<file path="config.mk">
export PLATFORM = asap7
export DESIGN_NAME = mbldcm_avmm_master
export DESIGN_NICKNAME = d
export VERILOG_FILES = /design/src/rtl/mbldcm_pkg.sv /design/src/rtl/mbldcm_avmm_xfer.sv /design/src/rtl/mbldcm_avmm_master.sv
export SDC_FILE = /design/constraint.sdc
export NUM_CORES = 1
export LEC_CHECK = 0
export BUFFER_PORTS_ARGS = -buffer_cell BUFx4_ASAP7_75t_R
export CAP_MARGIN = 5
export CORE_MARGIN = 0.75
export CORE_UTILIZATION = 51
export CORNER = TC
export CTS_BUF_LIST = BUFx8_ASAP7_75t_R
export DETAILED_ROUTE_END_ITERATION = 10
export PLACE_DENSITY = 0.8
export SETUP_SLACK_MARGIN = 15.0
export SYNTH_ARGS = -nofsm -noshare
export SYNTH_HDL_FRONTEND = slang
export SYNTH_SLANG_ARGS = --single-unit
</file>
<file path="constraint.sdc">
# times in ps, capacitances in fF
create_clock -name iClock -period 300 [get_ports iClock]
set_input_delay 15 -clock iClock [delete_from_list [all_inputs] [get_ports iClock]]
set_output_delay 15 -clock iClock [all_outputs]
set_load 10 [all_outputs]
</file>
<file path="src/rtl/mbldcm_pkg.sv">
// mbldcm_pkg: shared addresses, command/error codes, status bits and FSM encoding for the AVMM master.
package mbldcm_pkg;
  localparam logic [1:0] ADDR_FREQ = 2'd0;
  localparam logic [1:0] ADDR_PHASE = 2'd1;
  localparam logic [1:0] ADDR_CTRL = 2'd2;
  localparam logic [1:0] ADDR_STAT = 2'd3;
  localparam logic [1:0] CMD_RUN = 2'd0;
  localparam logic [1:0] CMD_STOP = 2'd1;
  localparam logic [1:0] CMD_SETFREQ = 2'd2;
  localparam logic [1:0] CMD_RSVD = 2'd3;
  localparam logic [1:0] ERR_OK = 2'd0;
  localparam logic [1:0] ERR_RESP = 2'd1;
  localparam logic [1:0] ERR_TIMEOUT = 2'd2;
  localparam logic [1:0] ERR_DATA = 2'd3;
  localparam int STAT_STOP_BIT = 0;
  localparam int STAT_FREQ_BIT = 1;
  typedef enum logic [2:0] {IDLE, WR_FREQ, RD_FREQ, WR_CTRL, GAP, RD_STAT, FIN} state_t;
  // STOP waits for the stop flag, every other command waits for the frequency to be reflected
  function automatic logic [31:0] stat_mask(input logic [1:0] cmd);
    return 32'd1 << (cmd == CMD_STOP ? STAT_STOP_BIT : STAT_FREQ_BIT);
  endfunction
endpackage

</file>
<file path="src/rtl/mbldcm_avmm_xfer.sv">
// mbldcm_avmm_xfer: Avalon-MM single-transfer handshake; request is held by the caller until done.
module mbldcm_avmm_xfer (
  input  logic        req,
  input  logic [1:0]  addr,
  input  logic [31:0] wdata,
  input  logic        rnw,
  output logic        done,
  output logic [31:0] rdata,
  output logic [1:0]  resp,
  output logic [1:0]  oAddr,
  output logic        oRead,
  output logic        oWrite,
  output logic [31:0] oWdata,
  input  logic [31:0] iRdata,
  input  logic [1:0]  iResp,
  input  logic        iWaitrequest
);
  assign oRead = req & rnw;
  assign oWrite = req & ~rnw;
  assign oAddr = addr;
  assign oWdata = wdata;
  assign done = req & ~iWaitrequest;
  assign rdata = iRdata;
  assign resp = iResp;
endmodule

</file>
<file path="src/rtl/mbldcm_avmm_master.sv">
// mbldcm_avmm_master: sequences RUN/STOP/SETFREQ commands over Avalon-MM and polls Status.
// Define MBLDCM_AVMM_MASTER_READBACK_EN to read FreqTarget back after writing it.
module mbldcm_avmm_master
  import mbldcm_pkg::*;
#(
  parameter int POLL_GAP = 16,
  parameter int POLL_MAX = 1024
) (
  input  logic        iClock,
  input  logic        iReset,
  input  logic        iStart,
  input  logic [1:0]  iCmd,
  input  logic [31:0] iFreq,
  output logic        oBusy,
  output logic        oDone,
  output logic [1:0]  oErrCode,
  output logic [1:0]  oAddr,
  output logic        oRead,
  output logic        oWrite,
  output logic [31:0] oWdata,
  input  logic [31:0] iRdata,
  input  logic [1:0]  iResp,
  input  logic        iWaitrequest
);
  state_t state;
  logic req, rnw, xfer_done, resp_bad, stat_hit, poll_last;
  logic [1:0] addr, cmd, xfer_resp;
  logic [31:0] wdata, xfer_rdata;
  logic [15:0] poll_cnt, gap_cnt;
  assign resp_bad = xfer_resp != 2'd0;
  assign stat_hit = |(xfer_rdata & stat_mask(cmd));
  assign poll_last = poll_cnt + 16'd1 == 16'(POLL_MAX);
  mbldcm_avmm_xfer u_xfer (
    .req(req), .addr(addr), .wdata(wdata), .rnw(rnw),
    .done(xfer_done), .rdata(xfer_rdata), .resp(xfer_resp),
    .oAddr(oAddr), .oRead(oRead), .oWrite(oWrite), .oWdata(oWdata),
    .iRdata(iRdata), .iResp(iResp), .iWaitrequest(iWaitrequest)
  );
  always_ff @(posedge iClock or posedge iReset) begin
    if (iReset) begin
      state <= IDLE;
      req <= 1'b0;
      rnw <= 1'b0;
      addr <= '0;
      wdata <= '0;
      cmd <= '0;
      poll_cnt <= '0;
      gap_cnt <= '0;
      oBusy <= 1'b0;
      oDone <= 1'b0;
      oErrCode <= ERR_OK;
    end else begin
      oDone <= 1'b0;
      case (state)
        IDLE: if (iStart) begin
          oBusy <= 1'b1;
          oErrCode <= ERR_OK;
          cmd <= iCmd;
          poll_cnt <= '0;
          if (iCmd == CMD_RSVD) begin state <= FIN; oDone <= 1'b1; oErrCode <= ERR_DATA; end
          else if (iCmd == CMD_STOP) begin state <= WR_CTRL; req <= 1'b1; rnw <= 1'b0; addr <= ADDR_CTRL; wdata <= '0; end
          else begin state <= WR_FREQ; req <= 1'b1; rnw <= 1'b0; addr <= ADDR_FREQ; wdata <= iFreq; end
        end
        WR_FREQ: if (xfer_done) begin
          if (resp_bad) begin state <= FIN; req <= 1'b0; oDone <= 1'b1; oErrCode <= ERR_RESP; end
`ifdef MBLDCM_AVMM_MASTER_READBACK_EN
          else begin state <= RD_FREQ; rnw <= 1'b1; end
        end
        RD_FREQ: if (xfer_done) begin
          if (resp_bad) begin state <= FIN; req <= 1'b0; oDone <= 1'b1; oErrCode <= ERR_RESP; end
          else if (xfer_rdata != wdata) begin state <= FIN; req <= 1'b0; oDone <= 1'b1; oErrCode <= ERR_DATA; end
`endif
          else if (cmd == CMD_RUN) begin state <= WR_CTRL; rnw <= 1'b0; addr <= ADDR_CTRL; wdata <= 32'd1; end
          else begin state <= RD_STAT; rnw <= 1'b1; addr <= ADDR_STAT; end
        end
        WR_CTRL: if (xfer_done) begin
          if (resp_bad) begin state <= FIN; req <= 1'b0; oDone <= 1'b1; oErrCode <= ERR_RESP; end
          else begin state <= RD_STAT; rnw <= 1'b1; addr <= ADDR_STAT; wdata <= '0; end
        end
        RD_STAT: if (xfer_done) begin
          poll_cnt <= poll_cnt + 16'd1;
          if (resp_bad) begin state <= FIN; req <= 1'b0; oDone <= 1'b1; oErrCode <= ERR_RESP; end
          else if (stat_hit) begin state <= FIN; req <= 1'b0; oDone <= 1'b1; end
          else if (poll_last) begin state <= FIN; req <= 1'b0; oDone <= 1'b1; oErrCode <= ERR_TIMEOUT; end
          else if (POLL_GAP != 0) begin state <= GAP; req <= 1'b0; gap_cnt <= '0; end
        end
        GAP: begin
          gap_cnt <= gap_cnt + 16'd1;
          if (gap_cnt == 16'(POLL_GAP - 1)) begin state <= RD_STAT; req <= 1'b1; end
        end
        FIN: begin
          state <= IDLE;
          oBusy <= 1'b0;
        end
        default: state <= IDLE;
      endcase
    end
  end
endmodule

</file>
==> metrics.md, run 1 <==
| Metric | Value |
|---|---|
| Status | `finished with violations` |
| Violated checks | `negative setup slack` |
| Top sig layer | `M5` |
| Syn Area/Cell | `0.1404 µm²` |
| Synth unique cells | `34` |
| Final setup vio count | `9` |
| Nets | `744` |
| Port bufs | `81` |
| Worst-skew pair later-pin latency | `55 ps` |
| Vias | `5017` |
| Reg area | `28.81 µm²` |
| Final worst-path cycle share | `101.7%` |
| Critical path required time | `336 ps` |
| Fillers | `527` |
| Setup tns final | `-23.36 ps` |
| Fin util | `73.47%` |
| Number of global-route vias before repair | `4607` |
| Synthesized area | `59.81 µm²` |
| Pwr dens | `21350 nW/µm²` |
| Critical path peak fanout | `6` |
| Die Y-Extent | `12.33 µm` |
| First-pass GRT wire length | `2132 µm` |
| Area leader, netlist | `DFFASRHQNx1` |
| Peak Freq | `3.277 GHz` |
| Die width | `12.33 µm` |
| M2 WL | `451 µm` |
| Placed Cells | `689` |
| Worst EP arrival | `341 ps` |
| Antenna-violating nets left | `0` |
| DP HPWL | `911.3 µm` |
| Share of cells above drive strength 1 | `37.08%` |
| Residual DRC | `0` |
| Syn Inst Count | `426` |
| Sequential area share after synthesis | `48.17%` |
| Critical path class | `reg -> reg` |
| Sink Count | `76` |
| Drt pass-1 iters | `4` |
| Final Hold Viols | `0` |
| Placed Area | `76.78 µm²` |
| Hold Crit Class | `in -> reg` |
| CTS max path bufs | `2` |
| Final max-slew violation count | `0` |
| Worst rel slew slack | `62.26%` |
| Num rows | `39` |
| Crit path launch type | `flop` |
| Layout Skew | `4.089 ps` |
| Peak supply drop | `14.88 mV` |
| CTS root buffer | `BUFx8` |
| M3 WL | `694 µm` |
| Ys Warns | `1` |
| Fin crit period | `305.1 ps` |
| GPL Wtd Cong | `0.5898` |
| Finished Cell Area | `83.56 µm²` |
| GRT Total Usage | `10.71%` |
| Top-area cell type share of the netlist area | `48.17%` |
| Leak | `68.96 nW` |
| ANT cells | `0` |
| Vias per Instance | `6.645` |
| RSZ-0062 raised after global routing | `true` |
| Core area | `113.7 µm²` |
| CTS tree | `done` |
| Worst Tran Pin Value | `120.8 ps` |
| P&R area growth vs syn | `39.71%` |
| Total Wirelength | `1347 µm` |
| Layout Cells excl Fill | `755` |
| WL per Instance | `1.784 µm` |
| CTS buffer count | `9` |
| Routed wl M4 | `157 µm` |
| Top Ports | `112` |
| Largest net degree at the start of global routing | `53` |
| Max-cap violation count | `0` |
| Multi-input gate area | `26.80 µm²` |
| Grt ovf | `0` |
| Synth area leaders | `DFFASRHQNx1, AO21x1, AND3x1, INVx1, OA21x2` |
| Worst-path clk slew | `17 ps` |
| Die area | `152.0 µm²` |
| Initial Util | `52.59%` |
| CTS HTree Levels | `3` |
| Setup crit end kind | `flop` |
| #FFs+latches synth | `76` |
| Number of DRC markers in iteration 0 | `166` |
| Final worst setup slack | `-5.136 ps` |
[sequential cells by signal (all words and copies together), names as in the netlist]
register	count
poll_cnt	16
req	1
state	3
addr	2
wdata	32
oBusy	1
oErrCode	2
cmd	2
gap_cnt	16
oDone	1
[cell usage in the layout, fill, tap and decap left out, drive strengths merged, types with 2 or more instances in the layout]
master / synthesis / routed
AND2: 10 / 10
AND3: 50 / 50
AND4: 6 / 6
AO21: 54 / 54
AO32: 6 / 6
AOI21: 11 / 11
AOI211: 6 / 6
AOI22: 7 / 7
BUF: 21 / 192
DFFASRHQN: 76 / 76
INV: 64 / 69
NAND2: 17 / 17
NAND3: 2 / 2
NOR2: 11 / 11
OA21: 21 / 21
OA211: 4 / 4
OAI21: 13 / 13
OAI22: 2 / 2
OR2: 6 / 6
OR3: 18 / 18
OR4: 7 / 7
OR5: 3 / 3
TIEHI: 1 / 76
XNOR2: 3 / 3
[synthesized netlist by cell type]
cell type and count:
OA222x2 1, NOR3x1 1, OR3x1 18, AOI21x1 11
OAI22x1 2, OA211x2 4, OR5x1 3, OR2x2 6
INVx1 64, AO32x1 6, OAI21x1 13, OR4x1 7
AOI22x1 7, OA21x2 21, TIEHIx1 1, AO22x2 1
AO221x1 1, NAND2x2 1, AND5x1 1, AO21x1 53
AND3x1 50, AO222x2 1, NOR2x1 11, BUFx2 20
NAND3x1 2, NAND2x1 16, XNOR2x2 3, AOI211x1 6
OA22x2 1, AO21x2 1, BUFx3 1, DFFASRHQNx1 76
AND4x1 6, AND2x2 10
[through the flow]
step | hold WS, ps | worst slack [ps] | total power (W)
final | 1.246 | -5.136 | 0.001784
after global routing | 0.5304 | -12.06 | 0.001835
after CTS | 0.02964 | -3.517 | 0.001748
after detailed placement | 50.98 | -10.40 | 0.001496
after global placement | 49.24 | -7.036 | 0.001485
after floorplan | 25.67 | -24.56 | 0.001235
[where the power goes]
part	internal, W	total, W	leakage [nW]	switching, W
combinational	0.000425	0.00107	53.8	0.000644
clock	0.000132	0.000247	3.11	0.000115
sequential	0.000410	0.000467	12.0	0.0000575
total	0.000967	0.00178	69.0	0.000817
[per-layer routing]
metal / up-vias / global-route usage, %
M7: - / 0
M6: 0 / 0
M5: 0 / 2.959
M4: 54 / 3.281
M3: 362 / 21.83
M2: 2712 / 24.64
M1: 1889 / -
[path summary, 6_finish.rpt]
kind                                  start           to  slack [ps]  cells past startpoint
worst max register to register  poll_cnt[8]   gap_cnt[3]          -5                      6
worst min-delay path              iFreq[17]    wdata[17]           1                      3
worst min register to register      addr[1]      addr[1]          58                      1
min in group asynchronous            iReset    wdata[12]           7                      3
max in group asynchronous            iReset  gap_cnt[15]         191                      4
worst max-delay path            poll_cnt[8]   gap_cnt[3]          -5                      6
[logic make-up after synthesis]
group                     count (synthesis)  share of synthesized area, %
AOI/OAI and AO/OA                       129                         23.40
xor gates and xnor gates                  3                        0.8045
buffers and inverters                    85                         7.265
DFF                                      76                         48.17
other                                     1                       0.07314
and+or+nand+nor                         132                         20.28
[layout make-up]
class	instances	share of cell area (%)
Sequential cell	76	34.48
Multi-Input combinational cell	264	32.07
Timing Repair Buffer	181	20.54
Tie cell	76	3.978
Inverter	64	3.403
Tap cell	78	2.722
Clock buffer	11	2.303
Clock inverter	5	0.5060
[timing repair]
item,CTS,global route
setup buffers,7,12
endpoints found under the hold margin,35,18
resized for setup,4,7
setup endpoints to repair,20,54
cloned,0,1
hold buffers,12,18
pin swaps,20,14
[worst max-delay path, stage by stage, from the launching register on]
cell and delay (ps):
DFFASRHQNx1 62, OR4x1 53, OR5x1 58, OAI22x1 21
AO21x2 36, AO21x1 29, AO32x1 26
Note: power is estimated with default switching activity, not from simulation.
==> inputs of run 2 (changes only) <==
--- a/config.mk
+++ b/config.mk
@@ -14,6 +14,7 @@
 export DETAILED_ROUTE_END_ITERATION = 10
 export PLACE_DENSITY = 0.8
 export SETUP_SLACK_MARGIN = 15.0
+export SKIP_LAST_GASP = 1
 export SYNTH_ARGS = -nofsm -noshare
 export SYNTH_HDL_FRONTEND = slang
 export SYNTH_SLANG_ARGS = --single-unit
==> run 2 against run 1 <==
The flow still finishes with violations (negative setup slack). Global-route usage grew 0.061 points. Sequential cell count unchanged. Cell area barely moved. Clock skew is 0.11 ps lower. First-iteration DRC count is 0.60% lower. Utilization about the same. Clock power about the same. Wire length up 1.7%. Largest power group unchanged. Highest routed layer unchanged.
==> metrics.md, run 2 (synthesis gave the netlist of run 1 again) <==
| Metric | Value |
|---|---|
| Status | `finished with violations (unchanged)` |
| Violated checks | `negative setup slack (unchanged)` |
| Pwr dens | `21340 nW/µm² (was 21350 nW/µm²)` |
| Finished Cell Area | `83.57 µm² (was 83.56 µm²)` |
| Final max-slew violation count | `0 (unchanged)` |
| Biggest register | `wdata (unchanged)` |
| Number of global-route vias before repair | `4603 (was 4607)` |
| Placed Area | `76.78 µm² (unchanged)` |
| Most frequent cells in the layout | `BUFx4, DFFASRHQNx1, TIEHIx1, INVx1, BUFx3 (unchanged)` |
| Share of cells above drive strength 1 | `36.87% (was 37.08%)` |
| CTS root buffer | `BUFx8 (unchanged)` |
| Fin crit period | `310.2 ps (was 305.1 ps)` |
| Total Wirelength | `1370 µm (was 1347 µm)` |
| Final Hold Viols | `0 (unchanged)` |
| Nets | `745 (was 744)` |
| WL per Instance | `1.812 µm (was 1.784 µm)` |
| Worst-path clk slew | `17 ps (about the same)` |
| M2 WL | `463 µm (was 451 µm)` |
| Die area | `152.0 µm² (unchanged)` |
| Routed wl M4 | `158 µm (was 157 µm)` |
| CTS buffer count | `9 (unchanged)` |
| Num rows | `39 (unchanged)` |
| Commonest non-fill, non-tap cell in the layout | `BUFx4 (unchanged)` |
| Worst Tran Pin Value | `118.6 ps (was 120.8 ps)` |
| Vias | `5047 (was 5017)` |
| Top Ports | `112 (unchanged)` |
| Worst-skew pair later-pin latency | `55 ps (about the same)` |
| Layout Skew | `3.981 ps (was 4.089 ps)` |
| Dpl ws | `-10.40 ps (unchanged)` |
| Max-cap violation count | `0 (unchanged)` |
| P&R area growth vs syn | `39.74% (was 39.71%)` |
| Critical path required time | `336 ps (about the same)` |
| RSZ-0062 raised after global routing | `true (unchanged)` |
| Sink Count | `76 (unchanged)` |
| Final worst setup slack | `-10.22 ps (was -5.136 ps)` |
| CTS max path bufs | `2 (unchanged)` |
| Peak supply drop | `14.93 mV (was 14.88 mV)` |
| GPL Wtd Cong | `0.5898 (unchanged)` |
| Port bufs | `81 (unchanged)` |
| GRT Total Usage | `10.77% (was 10.71%)` |
| Residual DRC | `0 (unchanged)` |
| Core area | `113.7 µm² (unchanged)` |
| Vias per Instance | `6.676 (was 6.645)` |
| Max FFs per register | `32 (unchanged)` |
| Psw | `0.0008180 W (was 0.0008169 W)` |
| ANT cells | `0 (unchanged)` |
| Crit path launch type | `flop (unchanged)` |
| Die Y-Extent | `12.33 µm (unchanged)` |
| CTS tree | `done (unchanged)` |
| Worst EP arrival | `346 ps (was 341 ps)` |
| Number of DRC markers in iteration 0 | `165 (was 166)` |
| Sequential share of power | `26.2% (about the same)` |
| Final setup vio count | `12 (was 9)` |
| Final hold slack | `0.8178 ps (was 1.246 ps)` |
| Grt ovf | `0 (unchanged)` |
| Comb power frac | `59.9% (was 60.0%)` |
| Largest net degree at the start of global routing | `53 (unchanged)` |
| Worst rel slew slack | `62.93% (was 62.26%)` |
| M3 WL | `704 µm (was 694 µm)` |
| Biggest regs | `wdata: 32 flops, gap_cnt: 16 flops, poll_cnt: 16 flops (unchanged)` |
| Critical path class | `reg -> reg (unchanged)` |
| Critical path peak fanout | `7 (was 6)` |
| Antenna-violating nets left | `0 (unchanged)` |
| Drt pass-1 iters | `4 (unchanged)` |
| R2R Setup Slk | `-10 ps (was -5 ps)` |
| P_int | `0.0009655 W (was 0.0009669 W)` |
| Setup crit end kind | `flop (unchanged)` |
| Hold Crit Class | `in -> reg (unchanged)` |
| First-pass GRT wire length | `2143 µm (was 2132 µm)` |
| CTS HTree Levels | `3 (unchanged)` |
| DP HPWL | `911.3 µm (unchanged)` |
| Initial Util | `52.59% (unchanged)` |
| Clock power frac | `13.9% (was 13.8%)` |
| Sw Share | `45.86% (was 45.79%)` |
| Die width | `12.33 µm (unchanged)` |
| Peak Freq | `3.224 GHz (was 3.277 GHz)` |
| Leak | `68.84 nW (was 68.96 nW)` |
| Final worst-path cycle share | `103.4% (was 101.7%)` |
| Top sig layer | `M5 (unchanged)` |
-- run 2: metal layers --
metal / up-vias / global-route usage, %
M5: 0 / 2.959
M7: - / 0
M6: 0 / 0
M1: 1892 / -
M2: 2742 / 24.66
M4: 56 / 3.281
M3: 357 / 22.08
-- run 2: power by group through the flow --
stage / Combinational (W) / Sequential (W) / Clock [W]
5_1_grt: 0.00110 / 0.000472 / 0.000259
6_report: 0.00107 / 0.000467 / 0.000247
3_3_place_gp: 0.00101 / 0.000473 / 0
2_1_floorplan: 0.000754 / 0.000481 / 0
3_5_place_dp: 0.00102 / 0.000475 / 0
4_1_cts: 0.00103 / 0.000468 / 0.000249
-- run 2: layout make-up --
type	count	area, µm²
clock buffers	11	1.925
clock inverters	5	0.4228
fillers	528	30.15
inverters	64	2.829
multi-input cells	265	26.89
flip-flops and latches	76	28.81
well taps	78	2.274
tie cells	76	3.324
repair buffers	181	17.10
-- run 2: what timing repair did --
action                     in CTS  in global routing
setup buffers                   7                 12
setup endpoints to repair      20                 54
hold endpoints to repair       35                 18
hold buffers                   12                 18
gates resized for setup         2                  7
gates cloned                    0                  2
pin swaps                      13                 16
-- run 2: path summary, 6_finish.rpt --
kind | cells after the start | from | to
max | 6 | poll_cnt[8] | gap_cnt[3]
min | 3 | iFreq[17] | wdata[17]
max reg2reg | 6 | poll_cnt[8] | gap_cnt[3]
min reg2reg | 1 | addr[1] | addr[1]
max in group asynchronous | 4 | iReset | gap_cnt[8]
min in group asynchronous | 3 | iReset | wdata[12]
-- run 2: metrics by stage --
step	std cells	setup TNS (ps)	total power (W)	util, %
6_report	756	-52.25	0.001784	73.49
5_1_grt	756	-154.6	0.001836	73.49
4_1_cts	724	-13.29	0.001748	71.05
3_5_place_dp	689	-107.4	0.001496	67.51
3_3_place_gp	689	-59.10	0.001485	67.51
2_1_floorplan	501	-330.2	0.001235	-
-- run 2: critical path, stage by stage, from the launching register on --
cell	delay [ps]
DFFASRHQNx1	62
OR4x1	54
OR5x1	58
OAI22x1	21
AO21x2	38
AO21x1	30
AO32x1	26
==> inputs of run 3 (changes only) <==
--- a/config.mk
+++ b/config.mk
@@ -8,11 +8,10 @@
 export BUFFER_PORTS_ARGS = -buffer_cell BUFx4_ASAP7_75t_R
 export CAP_MARGIN = 5
 export CORE_MARGIN = 0.75
-export CORE_UTILIZATION = 51
+export CORE_UTILIZATION = 30
 export CORNER = TC
 export CTS_BUF_LIST = BUFx8_ASAP7_75t_R
 export DETAILED_ROUTE_END_ITERATION = 10
-export PLACE_DENSITY = 0.8
 export SETUP_SLACK_MARGIN = 15.0
 export SKIP_LAST_GASP = 1
 export SYNTH_ARGS = -nofsm -noshare
==> run 3 against run 2 <==
The flow still finishes with violations (negative setup slack). Critical path type unchanged. Via count decreased by 4.1%. Clock skew fell by 0.56 ps. Worst hold slack gained 1.2 ps. Clock power fell by 13%. Global-route usage decreased by 4.1 points. Setup slack better by 2.8 ps. Largest cell class unchanged. Highest routed layer unchanged. Maximum frequency increased by 0.91%. Register-to-register slack improved by 3 ps. First-iteration DRC count down 22%.
==> metrics.md, run 3 (synthesis gave the netlist of run 1 again) <==
| Metric | Value |
|---|---|
| Top delay family on crit path | `simple AND/OR/NAND/NOR gates (was compound AO/OA/AOI/OAI gates)` |
| Crit path top cell by count | `OR5x1` |
| Peak Freq | `3.253 GHz (was 3.224 GHz)` |
| Layout Skew | `3.425 ps (was 3.981 ps)` |
| Vias | `4840 (was 5047)` |
| GR Layer Usage M2 | `15.58% (was 24.66%)` |
| Placed Area | `77.59 µm² (was 76.78 µm²)` |
| Critical Path Slowest Stage Cell | `OR5x1 (was DFFASRHQNx1)` |
| Number of DRC markers in iteration 0 | `129 (was 165)` |
| CTS buffer count | `9 (unchanged)` |
| Final max-slew violation count | `0 (unchanged)` |
| Most frequent cells in the layout | `BUFx4, DFFASRHQNx1, TIEHIx1, INVx1, AO21x1 (was BUFx4, DFFASRHQNx1, TIEHIx1, INVx1, BUFx3)` |
| Drt pass-1 iters | `3 (was 4)` |
| Number of global-route vias before repair | `4437 (was 4603)` |
| CTS tree | `done (unchanged)` |
| Grt ovf | `0 (unchanged)` |
| M3 WL | `646 µm (was 704 µm)` |
| P&R area growth vs syn | `38.57% (was 39.74%)` |
| GPL Wtd Cong | `0.5277 (was 0.5898)` |
| Worst Tran Pin Value | `126.4 ps (was 118.6 ps)` |
| Bufs and invs on worst path | `0 (unchanged)` |
| Nets | `727 (was 745)` |
| Largest net degree at the start of global routing | `54 (was 53)` |
| CTS HTree Levels | `3 (unchanged)` |
| Final worst setup slack | `-7.424 ps (was -10.22 ps)` |
| Hold Crit Class | `in -> reg (unchanged)` |
| Top Ports | `112 (unchanged)` |
| Die Y-Extent | `15.62 µm (was 12.33 µm)` |
| Leak | `66.82 nW (was 68.84 nW)` |
| Final worst-path cycle share | `102.5% (was 103.4%)` |
| Vias per Instance | `6.343 (was 6.676)` |
| Antenna-violating nets left | `0 (unchanged)` |
| Initial Util | `30.22% (was 52.59%)` |
| Peak supply drop | `5.872 mV (was 14.93 mV)` |
| Critical path class | `reg -> reg (unchanged)` |
| CTS root buffer | `BUFx8 (unchanged)` |
| Critical path peak fanout | `6 (was 7)` |
| Final setup vio count | `14 (was 12)` |
| ANT cells | `0 (unchanged)` |
| Max-cap violation count | `0 (unchanged)` |
| M2 WL | `530 µm (was 463 µm)` |
| Fin crit period | `307.4 ps (was 310.2 ps)` |
| First-pass GRT wire length | `2122 µm (was 2143 µm)` |
| RSZ-0062 raised after global routing | `true (unchanged)` |
| Worst-path clk slew | `15 ps (was 17 ps)` |
| GRT Total Usage | `6.629% (was 10.77%)` |
| Status | `finished with violations (unchanged)` |
| Port bufs | `81 (unchanged)` |
| Die width | `15.62 µm (was 12.33 µm)` |
| Violated checks | `negative setup slack (unchanged)` |
| Total Wirelength | `1318 µm (was 1370 µm)` |
| GR peak layer | `M2 (unchanged)` |
| Core area | `197.9 µm² (was 113.7 µm²)` |
| Share of cells above drive strength 1 | `35.20% (was 36.87%)` |
| Total power | `0.001750 W (was 0.001784 W)` |
| Max FFs per register | `32 (unchanged)` |
| Residual DRC | `0 (unchanged)` |
| Commonest non-fill, non-tap cell in the layout | `BUFx4 (unchanged)` |
| Largest stage delay on the critical path | `62 ps (about the same)` |
| Biggest regs | `wdata: 32 flops, gap_cnt: 16 flops, poll_cnt: 16 flops (unchanged)` |
| Num rows | `52 (was 39)` |
| M3 global-route usage | `13.11% (was 22.08%)` |
| Critical path required time | `336 ps (about the same)` |
| Die area | `244.0 µm² (was 152.0 µm²)` |
| Sink Count | `76 (unchanged)` |
| M4 GRT Util | `1.956% (was 3.281%)` |
| Finished Cell Area | `82.87 µm² (was 83.57 µm²)` |
| Worst rel slew slack | `60.49% (was 62.93%)` |
| Crit path launch type | `flop (unchanged)` |
| Routed wl M4 | `110 µm (was 158 µm)` |
| DP HPWL | `984.5 µm (was 911.3 µm)` |
| Worst-skew pair later-pin latency | `54 ps (was 55 ps)` |
| Cell breakdown of the critical path | `OR5x1 -> OR5x1 -> OAI22x1 -> AO21x2 -> AO21x1 -> AO32x1 (was OR4x1 -> OR5x1 -> OAI22x1 -> AO21x2 -> AO21x1 -> AO32x1)` |
| Biggest register | `wdata (unchanged)` |
| Final Hold Viols | `0 (unchanged)` |
| Worst EP arrival | `343 ps (was 346 ps)` |
| WL per Instance | `1.727 µm (was 1.812 µm)` |
| CTS max path bufs | `2 (unchanged)` |
| Setup crit end kind | `flop (unchanged)` |
| Pwr dens | `21120 nW/µm² (was 21340 nW/µm²)` |
| Setup tns final | `-58.18 ps (was -52.25 ps)` |
-- run 3: power breakdown --
| group | internal (W) | switching, W |
|---|---|---|
| Clock | 0.000108 | 0.000106 |
| Sequential | 0.000410 | 0.0000538 |
| Combinational | 0.000427 | 0.000645 |
| Total | 0.000945 | 0.000805 |
-- run 3: stage by stage --
step	setup WS [ps]	std cells	util [%]	hold WS (ps)
2_1_floorplan	-24.56	501	-	25.67
3_3_place_gp	-10.50	715	39.21	49.39
3_5_place_dp	-11.97	715	39.21	49.41
4_1_cts	-6.691	748	41.02	0.1375
5_1_grt	-14.57	763	41.88	0.02110
6_report	-7.424	763	41.88	2.029
-- run 3: worst register-to-register path, stage delays in order, from the launching register on --
cell,delay (ps)
DFFASRHQNx1,61
OR5x1,62
OR5x1,56
OAI22x1,20
AO21x2,35
AO21x1,29
AO32x1,26
-- run 3: final cells by class --
class	instances	area (µm²)
timing repair buffer	164	16.05
multi-input combinational	264	26.86
clock inverter	6	0.3937
tap	104	3.033
tie	76	3.324
fill	954	115.0
inverter	64	2.829
sequential	76	28.81
clock buffer	9	1.575
-- run 3: metal layers --
metal	part of all wire, %	up-vias
M1	-	1854
M2	40	2687
M3	49	266
M4	8.3	33
M5	2.3	0
M6	0	0
M7	0	-
-- run 3: timing repair --
action,CTS,global route
gates resized for setup,2,9
hold buffers,15,5
setup endpoints to repair,24,56
cloned,0,1
pin swaps,5,9
setup buffers,3,9
endpoints found under the hold margin,37,5
-- run 3: path summary, 6_finish.rpt --
| path | slack, ps | cells past startpoint | startpoint | to |
|---|---|---|---|---|
| setup / recovery | -7 | 6 | poll_cnt[1] | gap_cnt[3] |
| hold / removal | 2 | 3 | iFreq[12] | wdata[12] |
| setup reg to reg | -7 | 6 | poll_cnt[1] | gap_cnt[3] |
| hold reg to reg | 58 | 1 | addr[1] | addr[1] |
| max in group asynchronous | 185 | 4 | iReset | poll_cnt[7] |
| min in group asynchronous | 7 | 3 | iReset | oBusy |
